## config.mk

```make
export PLATFORM = ihp-sg13g2
export DESIGN_NAME = compare_and_swap
export DESIGN_NICKNAME = d
export VERILOG_FILES = /design/src/rtl/compare_and_swap_pkg.sv /design/src/rtl/compare_and_swap_key_cmp.sv /design/src/rtl/compare_and_swap.sv
export SDC_FILE = /design/constraint.sdc
export NUM_CORES = 1
export LEC_CHECK = 0
export CAP_MARGIN = 20
export CORE_AREA = 18 18 81 84
export DETAILED_ROUTE_END_ITERATION = 12
export DIE_AREA = 0 0 99 102
export DONT_BUFFER_PORTS = 1
export GPL_ROUTABILITY_DRIVEN = 0
export GPL_TIMING_DRIVEN = 0
export MAX_ROUTING_LAYER = Metal4
export SLEW_MARGIN = 15
export SYNTH_ARGS = -nofsm -noshare
export SYNTH_HDL_FRONTEND = slang
export SYNTH_SLANG_ARGS = --single-unit
```

## constraint.sdc

```tcl
create_clock -name vclk -period 2.03
set_input_delay 0.406 -clock vclk [all_inputs]
set_output_delay 0.406 -clock vclk [all_outputs]
set_load 0.02 [all_outputs]
```

## src/rtl/compare_and_swap_pkg.sv

```systemverilog
// Shared helpers for the compare-and-swap cell.
// Holds the parameter legality check used at elaboration.
package compare_and_swap_pkg;

  function automatic bit cas_params_ok(
    input int width,
    input int t,
    input int b
  );
    return (width > 0) && (b >= 0) && (b <= t) && (t <= width - 1);
  endfunction

  function automatic int cas_key_w(
    input int t,
    input int b
  );
    return t - b + 1;
  endfunction

endpackage

```

## src/rtl/compare_and_swap_key_cmp.sv

```systemverilog
// Swap decision for one compare-and-swap cell.
// Ports: k0_i/k1_i keys, eq_i full-word tie, swap_on_equal_i, swap_o.
module compare_and_swap_key_cmp #(
  parameter int key_w_p = 8,
  parameter int cond_p  = 0
) (
  input  logic [key_w_p-1:0] k0_i,
  input  logic [key_w_p-1:0] k1_i,
  input  logic               eq_i,
  input  logic               swap_on_equal_i,
  output logic               swap_o
);

  localparam logic cond_lp = (cond_p != 0);

  logic gt;
  logic tie_swap;

  assign gt       = (k0_i > k1_i);
  assign tie_swap = cond_lp & swap_on_equal_i & eq_i;
  assign swap_o   = gt | tie_swap;

endmodule

```

## src/rtl/compare_and_swap.sv

```systemverilog
// Two-element compare-and-swap cell with optional output register.
// Ports: clk, reset, data_i[1:0], swap_on_equal_i, data_o[1:0], swapped_o.
module compare_and_swap
  import compare_and_swap_pkg::*;
#(
  parameter int width_p              = 8,
  parameter int t_p                  = width_p - 1,
  parameter int b_p                  = 0,
  parameter int cond_swap_on_equal_p = 0,
  parameter int pipeline_p           = 0
) (
  input  logic                    clk,
  input  logic                    reset,
  input  logic [1:0][width_p-1:0] data_i,
  input  logic                    swap_on_equal_i,
  output logic [1:0][width_p-1:0] data_o,
  output logic                    swapped_o
);

  generate
    if (!cas_params_ok(width_p, t_p, b_p)) begin : g_bad
      $error("compare_and_swap: illegal key field t_p=%0d b_p=%0d width_p=%0d",
             t_p, b_p, width_p);
      assign data_o    = '0;
      assign swapped_o = 1'b0;
      logic unused_ok;
      assign unused_ok = ^{clk, reset, data_i, swap_on_equal_i};
    end else begin : g_ok
      localparam int key_w_lp = cas_key_w(t_p, b_p);

      logic                    swap;
      logic                    words_eq;
      logic [1:0][width_p-1:0] data_n;

      // Tie test uses the whole word, not just the key.
      assign words_eq = (data_i[0] == data_i[1]);

      compare_and_swap_key_cmp #(
        .key_w_p (key_w_lp),
        .cond_p  (cond_swap_on_equal_p)
      ) u_cmp (
        .k0_i            (data_i[0][t_p:b_p]),
        .k1_i            (data_i[1][t_p:b_p]),
        .eq_i            (words_eq),
        .swap_on_equal_i (swap_on_equal_i),
        .swap_o          (swap)
      );

      assign data_n[0] = swap ? data_i[1] : data_i[0];
      assign data_n[1] = swap ? data_i[0] : data_i[1];

      if (pipeline_p != 0) begin : g_reg
        always_ff @(posedge clk) begin
          if (reset) begin
            data_o    <= '0;
            swapped_o <= 1'b0;
          end else begin
            data_o    <= data_n;
            swapped_o <= swap;
          end
        end
      end else begin : g_comb
        assign data_o    = data_n;
        assign swapped_o = swap;
        // Clock and reset have no role in the combinational build.
        logic unused_ok;
        assign unused_ok = ^{clk, reset};
      end
    end
  endgenerate

endmodule

```

## ihp-sg13g2_excerpts/config.mk

```make
# Excerpt of ihp-sg13g2/config.mk
# A value set with ?= is a default, which the design's own settings replace.
export DONT_USE_CELLS += \
sg13g2_lgcp_1 \
sg13g2_sighold \
sg13g2_slgcp_1 \
sg13g2_dfrbp_2
export CORE_MARGIN ?= 17.5
export PLACE_DENSITY ?= 0.65
export MIN_ROUTING_LAYER    ?= Metal2
export MAX_ROUTING_LAYER    ?= Metal5
```

## ihp-sg13g2_excerpts/tech.lef

```lef
# Excerpt of ihp-sg13g2/lef/sg13g2_tech.lef
LAYER Metal2
  TYPE ROUTING ;
  DIRECTION VERTICAL ;
  PITCH 0.48 ;
  WIDTH 0.20 ;
END Metal2
LAYER Metal3
  TYPE ROUTING ;
  DIRECTION HORIZONTAL ;
  PITCH 0.42 ;
  WIDTH 0.20 ;
END Metal3
LAYER Metal4
  TYPE ROUTING ;
  DIRECTION VERTICAL ;
  PITCH 0.48 ;
  WIDTH 0.20 ;
END Metal4
LAYER Metal5
  TYPE ROUTING ;
  DIRECTION HORIZONTAL ;
  PITCH 0.42 ;
  WIDTH 0.20 ;
END Metal5
# Excerpt of ihp-sg13g2/lef/sg13g2_stdcell.lef
SITE CoreSite
  CLASS CORE ;
  SIZE 0.48 BY 3.78 ;
END CoreSite
```

## ihp-sg13g2_excerpts/setRC.tcl

```tcl
# Excerpt of ihp-sg13g2/setRC.tcl
# Resistance in kohm and capacitance in pF, per um of wire. Final timing uses extracted values instead.
set_layer_rc -layer Metal2 -resistance 2.53519E-03 -capacitance 1.69121E-04
set_layer_rc -layer Metal3 -resistance 1.54329E-03 -capacitance 1.82832E-04
set_layer_rc -layer Metal4 -resistance 6.31424E-04 -capacitance 1.66454E-04
set_layer_rc -layer Metal5 -resistance 6.84051E-04 -capacitance 8.57431E-05
set_wire_rc -signal -resistance 2.07259E-03 -capacitance 1.73072E-04
set_wire_rc -clock -resistance 2.48603E-03 -capacitance 1.44812E-04
```

## ihp-sg13g2_excerpts/cells.lib

```liberty
/* Excerpt of the cell library that the flow read, with its values unchanged. Cells: for some kinds
   of gate, the type with the most total area after synthesis of run 1. It also covers part of the
   worst setup path after synthesis of run 1. Delay tables are given for some arcs of that path, cut
   to the rows and columns near its slews and loads. Of an arc's conditions, only those that set its
   delay on the path are kept. Other cells, attributes and tables are omitted. */
/* ihp-sg13g2/lib/sg13g2_stdcell_typ_1p20V_25C.lib */
library (sg13g2_stdcell_typ_1p20V_25C) {
  delay_model : table_lookup;
  capacitive_load_unit (1,pf);
  leakage_power_unit : "1pW";
  time_unit : "1ns";
  voltage_unit : "1V";
  input_threshold_pct_fall : 50;
  input_threshold_pct_rise : 50;
  nom_temperature : 25;
  nom_voltage : 1.2;
  output_threshold_pct_fall : 50;
  output_threshold_pct_rise : 50;
  slew_lower_threshold_pct_fall : 20;
  slew_lower_threshold_pct_rise : 20;
  slew_upper_threshold_pct_fall : 80;
  slew_upper_threshold_pct_rise : 80;
  operating_conditions (sg13g2_stdcell_typ_1p20V_25C) {
    process : 1;
    temperature : 25;
    voltage : 1.2;
  }
  lu_table_template (TIMING_DELAY_7x7ds1) {
    variable_1 : input_net_transition;
    variable_2 : total_output_net_capacitance;
  }
  cell (sg13g2_a221oi_1) {
    area : 14.5152;
    pin (Y) {
      direction : "output";
      function : "!((A1*A2)+(B1*B2)+C1)";
      max_capacitance : 0.3;
      timing () {
        related_pin : "B1";
        timing_sense : negative_unate;
        timing_type : combinational;
        when : "(A1 * !A2 * B2 * !C1)";
        cell_rise (TIMING_DELAY_7x7ds1) {
          index_1 ("0.0186, 0.0966");
          index_2 ("0.001, 0.0234, 0.039");
          values ( \
            "0.0954356, 0.296232, 0.433787", \
            "0.122105, 0.32595, 0.464102" \
          );
        }
      }
    }
    pin (A1) {
      direction : "input";
      capacitance : 0.00296655;
      rise_capacitance : 0.00294125;
      fall_capacitance : 0.00299185;
    }
    pin (A2) {
      direction : "input";
      capacitance : 0.00300247;
      rise_capacitance : 0.00305076;
      fall_capacitance : 0.00295419;
    }
    pin (B1) {
      direction : "input";
      capacitance : 0.00292453;
      rise_capacitance : 0.00291621;
      fall_capacitance : 0.00293285;
    }
    pin (B2) {
      direction : "input";
      capacitance : 0.00302059;
      rise_capacitance : 0.00308525;
      fall_capacitance : 0.00295594;
    }
    pin (C1) {
      direction : "input";
      capacitance : 0.0028559;
      rise_capacitance : 0.00293337;
      fall_capacitance : 0.00277843;
    }
  }
  cell (sg13g2_buf_4) {
    area : 14.5152;
    cell_leakage_power : 337.354;
    pin (X) {
      direction : "output";
      function : "A";
      max_capacitance : 1.2;
      timing () {
        related_pin : "A";
        timing_sense : positive_unate;
        timing_type : combinational;
        cell_fall (TIMING_DELAY_7x7ds1) {
          index_1 ("0.0186, 0.0966");
          index_2 ("0.001, 0.0936");
          values ( \
            "0.0624446, 0.126646", \
            "0.0998451, 0.165055" \
          );
        }
      }
    }
    pin (A) {
      direction : "input";
      capacitance : 0.00370215;
      rise_capacitance : 0.0038592;
      fall_capacitance : 0.00354511;
    }
  }
  cell (sg13g2_mux2_1) {
    area : 18.144;
    cell_leakage_power : 246.339;
    pin (X) {
      direction : "output";
      function : "(!S*A0)+(S*A1)";
      max_capacitance : 0.3;
      timing () {
        related_pin : "S";
        timing_sense : negative_unate;
        timing_type : combinational;
        when : "(A0 * !A1)";
        cell_rise (TIMING_DELAY_7x7ds1) {
          index_1 ("0.0186, 0.0966");
          index_2 ("0.001, 0.0234");
          values ( \
            "0.115562, 0.184804", \
            "0.148863, 0.218209" \
          );
        }
      }
    }
    pin (A0) {
      direction : "input";
      capacitance : 0.00278055;
      rise_capacitance : 0.00282301;
      fall_capacitance : 0.00273808;
    }
    pin (A1) {
      direction : "input";
      capacitance : 0.00288461;
      rise_capacitance : 0.0029269;
      fall_capacitance : 0.00284232;
    }
    pin (S) {
      direction : "input";
      capacitance : 0.00505031;
      rise_capacitance : 0.00509659;
      fall_capacitance : 0.00500403;
    }
  }
  cell (sg13g2_nand2_1) {
    area : 7.2576;
    cell_leakage_power : 81.2456;
    pin (Y) {
      direction : "output";
      function : "!(A*B)";
      max_capacitance : 0.3;
      timing () {
        related_pin : "B";
        timing_sense : negative_unate;
        timing_type : combinational;
        cell_rise (TIMING_DELAY_7x7ds1) {
          index_1 ("0.0186, 0.0966, 0.174");
          index_2 ("0.001, 0.0234");
          values ( \
            "0.0264791, 0.090237", \
            "0.0522366, 0.133473", \
            "0.0659379, 0.1681" \
          );
        }
      }
    }
    pin (A) {
      direction : "input";
      capacitance : 0.00288593;
      rise_capacitance : 0.00292764;
      fall_capacitance : 0.00284422;
    }
    pin (B) {
      direction : "input";
      capacitance : 0.00297812;
      rise_capacitance : 0.00309603;
      fall_capacitance : 0.0028602;
    }
  }
  cell (sg13g2_nand2b_1) {
    area : 9.072;
    pin (Y) {
      direction : "output";
      function : "!(!A_N*B)";
      max_capacitance : 0.3;
      timing () {
        related_pin : "B";
        timing_sense : negative_unate;
        timing_type : combinational;
        cell_fall (TIMING_DELAY_7x7ds1) {
          index_1 ("0.174, 0.3294");
          index_2 ("0.001, 0.0234");
          values ( \
            "0.0754259, 0.198831", \
            "0.0940075, 0.24977" \
          );
        }
      }
    }
    pin (A_N) {
      direction : "input";
      capacitance : 0.00224218;
      rise_capacitance : 0.0022721;
      fall_capacitance : 0.00221226;
    }
    pin (B) {
      direction : "input";
      capacitance : 0.00302537;
      rise_capacitance : 0.00314371;
      fall_capacitance : 0.00290704;
    }
  }
  cell (sg13g2_nand3_1) {
    area : 9.072;
    pin (Y) {
      direction : "output";
      function : "!(A*B*C)";
      max_capacitance : 0.3;
      timing () {
        related_pin : "C";
        timing_sense : negative_unate;
        timing_type : combinational;
        cell_fall (TIMING_DELAY_7x7ds1) {
          index_1 ("0.0186, 0.0966");
          index_2 ("0.001, 0.0234, 0.039");
          values ( \
            "0.0571511, 0.192513, 0.285443", \
            "0.0828929, 0.223763, 0.317191" \
          );
        }
      }
    }
    pin (A) {
      direction : "input";
      capacitance : 0.00287977;
      rise_capacitance : 0.00291574;
      fall_capacitance : 0.0028438;
    }
    pin (B) {
      direction : "input";
      capacitance : 0.00300949;
      rise_capacitance : 0.00311491;
      fall_capacitance : 0.00290407;
    }
    pin (C) {
      direction : "input";
      capacitance : 0.00297917;
      rise_capacitance : 0.00310025;
      fall_capacitance : 0.00285809;
    }
  }
  cell (sg13g2_or2_1) {
    area : 9.072;
    pin (X) {
      direction : "output";
      function : "(A+B)";
      max_capacitance : 0.3;
      timing () {
        related_pin : "A";
        timing_sense : positive_unate;
        timing_type : combinational;
        cell_fall (TIMING_DELAY_7x7ds1) {
          index_1 ("0.0186, 0.0966");
          index_2 ("0.001, 0.0234");
          values ( \
            "0.0927283, 0.157376", \
            "0.122088, 0.187558" \
          );
        }
      }
    }
    pin (A) {
      direction : "input";
      capacitance : 0.00246875;
      rise_capacitance : 0.0024593;
      fall_capacitance : 0.00247819;
    }
    pin (B) {
      direction : "input";
      capacitance : 0.00229712;
      rise_capacitance : 0.00234896;
      fall_capacitance : 0.00224527;
    }
  }
}
```

Yosys cells after proc, flatten, opt, wreduce, memory -nomap -nowiden
Index checks and enable logic that the tools add are counted.

cells by class
  magnitude comparators = 1
  multiplexer cells = 2

operators with widths
  kind                count
  8-bit 2-to-1 mux    2
  8-bit > comparator  1

storage, ports and cells
  flip-flop bits (word level) = 0
  input port bits = 19
  output and inout port bits = 17
  logic and storage cells = 3

Depth between registers and ports, before layout
Gate-level depths: netlist of run 1.

  depth after elaboration = 2
  depth in mapped cells = 7
  mapped depth without buffers = 6

Modules after synthesis
Synthesis of run 1 repeated with hierarchy kept, for this count alone.

second synthesis, totals
  cells, all modules = 59
  area, all modules = 838.3 um^2

by module, submodules not included
  module                    times used  cells an instance  area each (um^2)  seq. area each (um^2)
  compare_and_swap          1           29                 537.1             0.0
  compare_and_swap_key_cmp  1           30                 301.2             0.0

Worst setup path before layout of run 1
No wires, ideal clock.

  path type = input -> output
  start = input data_i[7] in the netlist's numbering
  end = output data_o[12] in the netlist's numbering
  arrival = 1.245 ns
  data required time = 1.624 ns
  path slack = 0.379 ns
  cell stages on the path = 7
  path buffers = 1
  cells stage by stage = or2_1 > a221oi_1 > nand2b_1 > nand2_1 > nand3_1 > buf_4 > mux2_1

RTL lines
  element      line                    RTL
  from (decl)  compare_and_swap.sv:14  input logic [1:0][width_p-1:0] data_i,
  to (decl)    compare_and_swap.sv:16  output logic [1:0][width_p-1:0] data_o,

Use of the excerpt's cells after synthesis of run 1
cells by type
  cell type         count  area of all instances (um^2)
  mux2_1            14     254.0
  nand2_1           9      65.3
  nand2b_1          6      54.4
  buf_4             2      29.0
  nand3_1           2      18.1
  a221oi_1          1      14.5
  or2_1             1      9.1
  other types (10)  20     188.7
  total             55     633.2

Slew, load and delay along the worst setup path after synthesis of run 1
No wires, ideal clock.

start of the path
  path type = input -> output
  input arrival = 0.4060 ns

arc by arc
  cell type  timing arc  transitions  slew at the input (ns)  fanout  output load (pF)  arc delay (ns)
  or2_1      A->X        fall->fall   0.0000                  2       0.0229            0.1488
  a221oi_1   B1->Y       fall->rise   0.0851                  3       0.0090            0.1908
  nand2b_1   B->Y        rise->fall   0.1810                  1       0.0029            0.0866
  nand2_1    B->Y        fall->rise   0.0499                  2       0.0062            0.0532
  nand3_1    C->Y        rise->fall   0.0442                  1       0.0036            0.0812
  buf_4      A->X        fall->fall   0.0596                  5       0.0228            0.0974
  mux2_1     S->X        fall->rise   0.0335                  1       0.0200            0.1807

at the end point
  arrival = 1.2448 ns
  data required time = 1.6240 ns
  path slack = 0.3792 ns

==> flow_summary.yaml, run 1 <==
run_status:
  outcome: "completed"
timing:
  hold_viol: 0
  drv_fanout: 0
  period_needed_ns: 1.902
  setup_violations: 0
  period_share_pct: 93.67
  tightest_slew_ns: 0.2415
  relSlewSlack_pct: 90.37
  final_max_slew_viol_count: 0
  tns_ns: 0
  fmax_mhz: 525.9
  rsz0062_at_grt: "false"
  worst_slack_ns: 0.1285
place:
  dpl.hpwl_mm: 1.651
  dp.cells: 56
  pre_cts_slack_ns: 0.07686
  io_buffers: 0
flow_run:
  drv_cap: 0
floorplan:
  io-pin-count: 36
  fp.dieH_um: 102
  tap_cells: 0
  rows: 17
  die_x_um: 99
  dieArea_sq_um: 10100
  core_sq_um: 4010
  start_util_pct: 15.79
cells_and_area:
  num_antenna_cells: 0
  layout.nets: 77
  fin_util_pct: 16.06
  final_common_cell: "mux2_1"
  syn_to_final_growth_pct: 1.719
  drive_gt1_share_pct: 7.143
  fillers: 304
  seqCellArea_sq_um: 0
  final_cells: 56
  multi_input_area_sq_um: 578.8
  clock_buffers: 0
  seq_cell_count: 0
  most-common-layout-cells: "mux2_1 (13), nand2_1 (9), nand2b_1 (6)"
synthesis:
  synth.distinct_cells: 17
  ys_top_cells_by_area: "mux2_1 (40%), nand2_1 (10%), nand2b_1 (8.6%), buf_4 (4.6%), xnor2_1 (4.6%)"
  synth_cells: 55
  syn-cell-area_sq_um: 633.2
  synth_fp_nets: 74
  ys_warn_count: 0
  synth-seq-area-share_pct: 0
  yosys.area.top_type: "mux2_1"
  syn_area_per_cell_sq_um: 11.51
  yosys.area.top_type_share_pct: 40.11
global_route:
  grt_usage_pct: 3.139
  grt_pass1_wl_mm: 2.548
  grt-busiest-layer: "Metal2"
  first_global_vias: 360
  grt_use_metal3_pct: 4.496
  antenna_found_initial: 0
  grt_max_degree: 9
  use_metal2_pct: 4.560
  grt_use_metal4_pct: 0
  grt_overflow: 0
detailed_routing:
  ant_nets: 0
  wl_mm: 1.770
  drtPass1Iterations: 2
  drt_iter0_drc: 11
  drc: 0
  dr_total_vias: 334
  wire_per_inst_um: 31.61
  viasPerCell: 5.964
critical_path:
  worstPathArrival_ns: 1.50
  cp_max_fo: 8
  cp.buffers_inverters: 2
  path_common_cell: "nand2_1"
  worst_setup_path_end_kind: "output pin"
  path_cells: "or2_1 > a221oi_1 > nand2b_1 > nand2_1 > nand2_1 > buf_4 > buf_2 > mux2_1"
  max_stage_delay_ns: 0.26
  slowest_stage: "a221oi_1"
  crit_family: "simple AND/OR/NAND/NOR gates"
  timing.critical_path.from_type: "input pin"
  cp.required_ns: 1.62
  crit_cells: 8
  critPathKind: "input pin to output pin"
power:
  seq_power_share_pct: 0
  power_mw: 0.09690
  power_frac_comb_pct: 99.8
  sequentialPower_mw: 0
  p_int_mw: 0.04457
  power-top-group: "combinational logic"
  pwr_density_cell_nw_per_um2: 150.4
  p_leak_nw: 211.7
  ir_drop_mv: 0.7349
  swShare_pct: 53.78
  power.switching_mw: 0.05212
  p_comb_mw: 0.0967
clock_tree:
  cts_setup_buffers: 0
  cts_hold_buf: 0
  cts-resized-gates: 0
worst_hold_path:
  hp-class: "input pin to output pin"
  min_path_cells: 2
Yosys cell counts:
| cell type | instances |
|---|---|
| a21oi_1 | 2 |
| a221oi_1 | 1 |
| buf_4 | 2 |
| inv_1 | 5 |
| mux2_1 | 14 |
| nand2_1 | 9 |
| nand2b_1 | 6 |
| nand3_1 | 2 |
| nand3b_1 | 1 |
| nand4_1 | 1 |
| nor2_1 | 2 |
| nor2b_1 | 2 |
| nor4_1 | 1 |
| o21ai_1 | 2 |
| or2_1 | 1 |
| xnor2_1 | 2 |
| xor2_1 | 2 |
per-stage QoR:
step | hold WS, ns | area (sq um)
after floorplan | 0.9135 | 633.2
after global placement | 0.9318 | 633.2
after detailed placement | 0.9347 | 640.5
after CTS | 0.9347 | 640.5
after global routing | 0.9427 | 644.1
final | 0.9326 | 644.1
worst paths after layout:
check / start / end / slack (ns)
max: data_i[7] / data_o[3] / 0.13
min: data_i[7] / data_o[7] / 0.93
power by group through the flow:
stage | clock [mW] | sequential (mW) | combinational (mW)
after CTS | 0 | 0 | 0.0974
after global routing | 0 | 0 | 0.105
after detailed placement | 0 | 0 | 0.0970
after floorplan | 0 | 0 | 0.0843
after global placement | 0 | 0 | 0.0955
kinds of logic after synthesis:
| kind of cell | count (synthesis) | share of synthesized area [%] |
|---|---|---|
| and+or+nand+nor | 25 | 33.81 |
| xor gates and xnor gates | 4 | 9.169 |
| muxes | 14 | 40.11 |
| AOI/OAI and AO/OA | 5 | 8.023 |
| buffers and inverters | 7 | 8.883 |
final cells by class:
| class | count | area share, % |
|---|---|---|
| Inverter | 5 | 4.225 |
| Buffer | 2 | 4.507 |
| Multi-Input combinational cell | 48 | 89.86 |
| Timing Repair Buffer | 1 | 1.408 |
layer usage:
layer,share of wire (%),vias up,wire (um)
Metal4,0,0,0
Metal2,43,146,769
Metal5,0,-,0
Metal3,57,0,1001
Metal1,-,188,-
Note: power is estimated with default switching activity, not from simulation.
==> run 2, diff against run 1 <==
--- a/config.mk
+++ b/config.mk
@@ -16,4 +16,5 @@
 export SLEW_MARGIN = 15
 export SYNTH_ARGS = -nofsm -noshare
 export SYNTH_HDL_FRONTEND = slang
+export SYNTH_HIERARCHICAL = 1
 export SYNTH_SLANG_ARGS = --single-unit
==> flow_summary.yaml, run 2 <==
power:
  p_leak_nw: 207.4
  pwr_density_cell_nw_per_um2: 160.4
  power.switching_mw: 0.05290
  seq_power_share_pct: 0
  power-top-group: "combinational logic"
  sequentialPower_mw: 0
  p_int_mw: 0.07295
  swShare_pct: 41.97
  p_comb_mw: 0.126
  power_mw: 0.1261
  power_frac_comb_pct: 99.8
  ir_drop_mv: 0.4970
timing:
  hold_viol: 0
  tns_ns: -0.3699
  setup_violations: 14
  relSlewSlack_pct: 82.71
  final_max_slew_viol_count: 0
  period_needed_ns: 2.067
  worst_slack_ns: -0.03681
  period_share_pct: 101.8
  drv_fanout: 0
  tightest_slew_ns: 0.4335
  hold_ws_ns: 0.9273
  fmax_mhz: 483.8
  rsz0062_at_grt: "true"
flow_run:
  drv_cap: 0
worst_hold_path:
  hold_end: "data_o[12]"
  worstHoldStart: "data_i[4]"
  hp-class: "input pin to output pin"
  min_path_cells: 1
synthesis:
  ys_warn_count: 2
  synth_cells: 48
  synth_fp_nets: 67
  syn-cell-area_sq_um: 693.1
  syn_area_per_cell_sq_um: 14.44
critical_path:
  worstPathArrival_ns: 1.66
  cp.required_ns: 1.62
  cp.buffers_inverters: 4
  max_stage_delay_ns: 0.39
  slowest_stage: "o21ai_1"
  timing.critical_path.from_type: "input pin"
  critPathKind: "input pin to output pin"
  crit_family: "compound AO/OA/AOI/OAI gates"
  path_cells: "nor2b_2 > buf_1 > nand2_1 > a21o_1 > a221oi_1 > o21ai_1 > buf_16 > buf_16 > buf_16 > mux2_2"
  worst_setup_path_end_kind: "output pin"
  cp_max_fo: 8
  path_common_cell: "buf_16"
detailed_routing:
  viasPerCell: 6.235
  wl_mm: 1.856
  drc: 0
  dr_total_vias: 318
  drt_iter0_drc: 6
  ant_nets: 0
  wire_per_inst_um: 36.39
  drtPass1Iterations: 2
global_route:
  grt_max_degree: 9
  grt_pass1_wl_mm: 2.808
  grt_overflow: 0
  first_global_vias: 380
  grt_usage_pct: 3.485
  antenna_found_initial: 0
run_status:
  outcome: "complete, but fails checks"
  violations: "negative setup slack"
floorplan:
  start_util_pct: 17.29
  rows: 17
  core_sq_um: 4010
  fp.dieH_um: 102
  dieArea_sq_um: 10100
  io-pin-count: 36
  die_x_um: 99
  tap_cells: 0
cells_and_area:
  fillers: 290
  most-common-layout-cells: "mux2_2 (16), inv_1 (4), nor2b_1 (4), xnor2_1 (4)"
  syn_to_final_growth_pct: 13.35
  seqCellArea_sq_um: 0
  final_common_cell: "mux2_2"
  fin_util_pct: 19.59
  num_antenna_cells: 0
  drive_gt1_share_pct: 45.10
  seq_cell_count: 0
  clock_buffers: 0
  layout.nets: 72
  final_area_sq_um: 785.6
place:
  place_area_sq_um: 700.4
  io_buffers: 0
[run 2: worst max path at each step]
| stage | cells past startpoint | startpoint | to | slack [ns] |
|---|---|---|---|---|
| finish | 10 | data_i[8] | data_o[13] | -0.04 |
| global route | 9 | data_i[8] | data_o[4] | -0.16 |
| CTS | 9 | data_i[8] | data_o[13] | -0.07 |
| detailed placement | 8 | data_i[4] | data_o[13] | -0.32 |
| global placement | 8 | data_i[8] | data_o[13] | -0.03 |
| floorplan | 8 | data_i[8] | data_o[0] | 0.1 |
[run 2: power groups by stage]
stage          clock, mW  sequential [mW]  combinational, mW
2_1_floorplan          0                0             0.0981
3_3_place_gp           0                0              0.109
3_5_place_dp           0                0              0.111
4_1_cts                0                0              0.128
5_1_grt                0                0              0.134
[run 2: layer usage]
metal   up-vias  routed length [um]  global-route usage, %
Metal5        -                   0                      -
Metal4        0                   0                      0
Metal1      178                   -                      -
Metal3        0                 965                  4.422
Metal2      140                 891                  5.783
[run 2: area by class of cell]
class                      instances  area (sq um)  share of cell area, %
multi-input combinational         42         606.0                  77.14
buffer                             2         90.72                  11.55
timing repair buffer               3         67.13                  8.545
inverter                           4         21.77                  2.771
[run 2: stage by stage]
step / cells / setup slack (ns)
floorplan: 48 / 0.09912
global placement: 48 / -0.03166
detailed placement: 49 / -0.3177
CTS: 51 / -0.07134
global route: 51 / -0.1555
finish: 51 / -0.03681
[run 2: what timing repair did]
item / in CTS / in global routing
setup buffers: 2 / 0
gates cloned: 0 / 0
hold buffers: 0 / 0
endpoints found under the setup margin: 10 / 16
pin swaps: 5 / 4
gates resized for setup: 16 / 2
==> run 3, diff against run 2 <==
--- a/config.mk
+++ b/config.mk
@@ -6,9 +6,9 @@
 export NUM_CORES = 1
 export LEC_CHECK = 0
 export CAP_MARGIN = 20
-export CORE_AREA = 18 18 81 84
+export CORE_AREA = 30 30 93 96
 export DETAILED_ROUTE_END_ITERATION = 12
-export DIE_AREA = 0 0 99 102
+export DIE_AREA = 0 0 123 126
 export DONT_BUFFER_PORTS = 1
 export GPL_ROUTABILITY_DRIVEN = 0
 export GPL_TIMING_DRIVEN = 0
@@ -16,5 +16,4 @@
 export SLEW_MARGIN = 15
 export SYNTH_ARGS = -nofsm -noshare
 export SYNTH_HDL_FRONTEND = slang
-export SYNTH_HIERARCHICAL = 1
 export SYNTH_SLANG_ARGS = --single-unit
==> flow_summary.yaml, run 3 (synthesis gave the netlist of run 1 again) <==
cells_and_area:
  clock_buffers: 0
  layout.nets: 78
  seqCellArea_sq_um: 0
  drive_gt1_share_pct: 5.263
  fin_util_pct: 16.20
  most-common-layout-cells: "mux2_1 (14), nand2_1 (9), nand2b_1 (6)"
  seq_cell_count: 0
  final_area_sq_um: 649.6
  num_antenna_cells: 0
  fillers: 305
  syn_to_final_growth_pct: 2.579
  final_common_cell: "mux2_1"
critical_path:
  worst_setup_path_end_kind: "output pin"
  slowest_stage: "a221oi_1"
  cp.buffers_inverters: 2
  critPathKind: "input pin to output pin"
  cp_max_fo: 8
  crit_family: "simple AND/OR/NAND/NOR gates"
  path_common_cell: "nand2_1"
  cp.required_ns: 1.62
  worstPathArrival_ns: 1.48
  max_stage_delay_ns: 0.23
  path_cells: "or2_1 > a221oi_1 > nand2b_1 > nand2_1 > nand2_1 > buf_4 > buf_2 > mux2_1"
  timing.critical_path.from_type: "input pin"
timing:
  fmax_mhz: 529.2
  hold_ws_ns: 0.9369
  hold_viol: 0
  tightest_slew_ns: 0.2021
  final_max_slew_viol_count: 0
  relSlewSlack_pct: 91.94
  drv_fanout: 0
  period_share_pct: 93.08
  setup_violations: 0
  tns_ns: 0
  rsz0062_at_grt: "false"
  period_needed_ns: 1.889
floorplan:
  fp.dieH_um: 126
  io-pin-count: 36
  rows: 17
  tap_cells: 0
  core_sq_um: 4010
  die_x_um: 123
  start_util_pct: 15.79
  dieArea_sq_um: 15500
global_route:
  grt_max_degree: 9
  grt_usage_pct: 2.452
  antenna_found_initial: 0
  grt_overflow: 0
  first_global_vias: 350
  grt_pass1_wl_mm: 2.959
place:
  place_area_sq_um: 640.5
  dpl.hpwl_mm: 1.975
  io_buffers: 0
detailed_routing:
  dr_total_vias: 357
  drt_iter0_drc: 16
  wl_mm: 2.131
  highest_layer: "Metal3"
  viasPerCell: 6.263
  wire_per_inst_um: 37.39
  wl_metal2_mm: 1.012
  metal4_length_um: 0
  ant_nets: 0
  drtPass1Iterations: 3
  drc: 0
  metal3_length_mm: 1.118
power:
  p_int_mw: 0.04453
  p_leak_nw: 209.8
  swShare_pct: 55.07
  pwr_density_cell_nw_per_um2: 153.3
  power.switching_mw: 0.05484
  power_frac_comb_pct: 99.8
  sequentialPower_mw: 0
  power-top-group: "combinational logic"
  seq_power_share_pct: 0
  p_comb_mw: 0.0994
  ir_drop_mv: 0.4333
clock_tree:
  cts_hold_buf: 0
flow_run:
  drv_cap: 0
run_status:
  outcome: "completed"
worst_hold_path:
  hp-class: "input pin to output pin"
==> run 3: power by group through the flow <==
stage / sequential [mW] / clock, mW / combinational (mW)
after detailed placement: 0 / 0 / 0.0994
after global routing: 0 / 0 / 0.107
after floorplan: 0 / 0 / 0.0843
after global placement: 0 / 0 / 0.0971
after CTS: 0 / 0 / 0.0998
==> run 3: through the flow <==
stage | setup WS, ns | total power [mW] | cells
3_5_place_dp | 0.07504 | 0.09937 | 56
3_3_place_gp | 0.2741 | 0.09714 | 55
4_1_cts | 0.07229 | 0.09982 | 56
6_report | 0.1405 | 0.09958 | 57
2_1_floorplan | 0.3792 | 0.08426 | 55
5_1_grt | 0.02898 | 0.1073 | 57
==> run 3: final timing paths <==
check,startpoint,endpoint,slack (ns),cells after the start
setup / recovery,data_i[7],data_o[2],0.14,8
hold / removal,data_i[7],data_o[7],0.94,2
==> run 3: cell type report <==
class	instances	area [sq um]	share of cell area (%)
multi-input cells	48	577.0	88.83
plain buffers	2	29.03	4.469
inverters	5	27.22	4.190
repair buffers	2	16.33	2.514
==> run 3: per-layer routing <==
layer,GRT usage [%],vias up
Metal1,-,190
Metal3,3.242,0
Metal2,3.854,167
Metal5,-,-
Metal4,0,0
==> run 3: timing repair <==
action | CTS | global route
resized for setup | 0 | 1
setup endpoints to repair | 0 | 8
setup buffers | 0 | 1
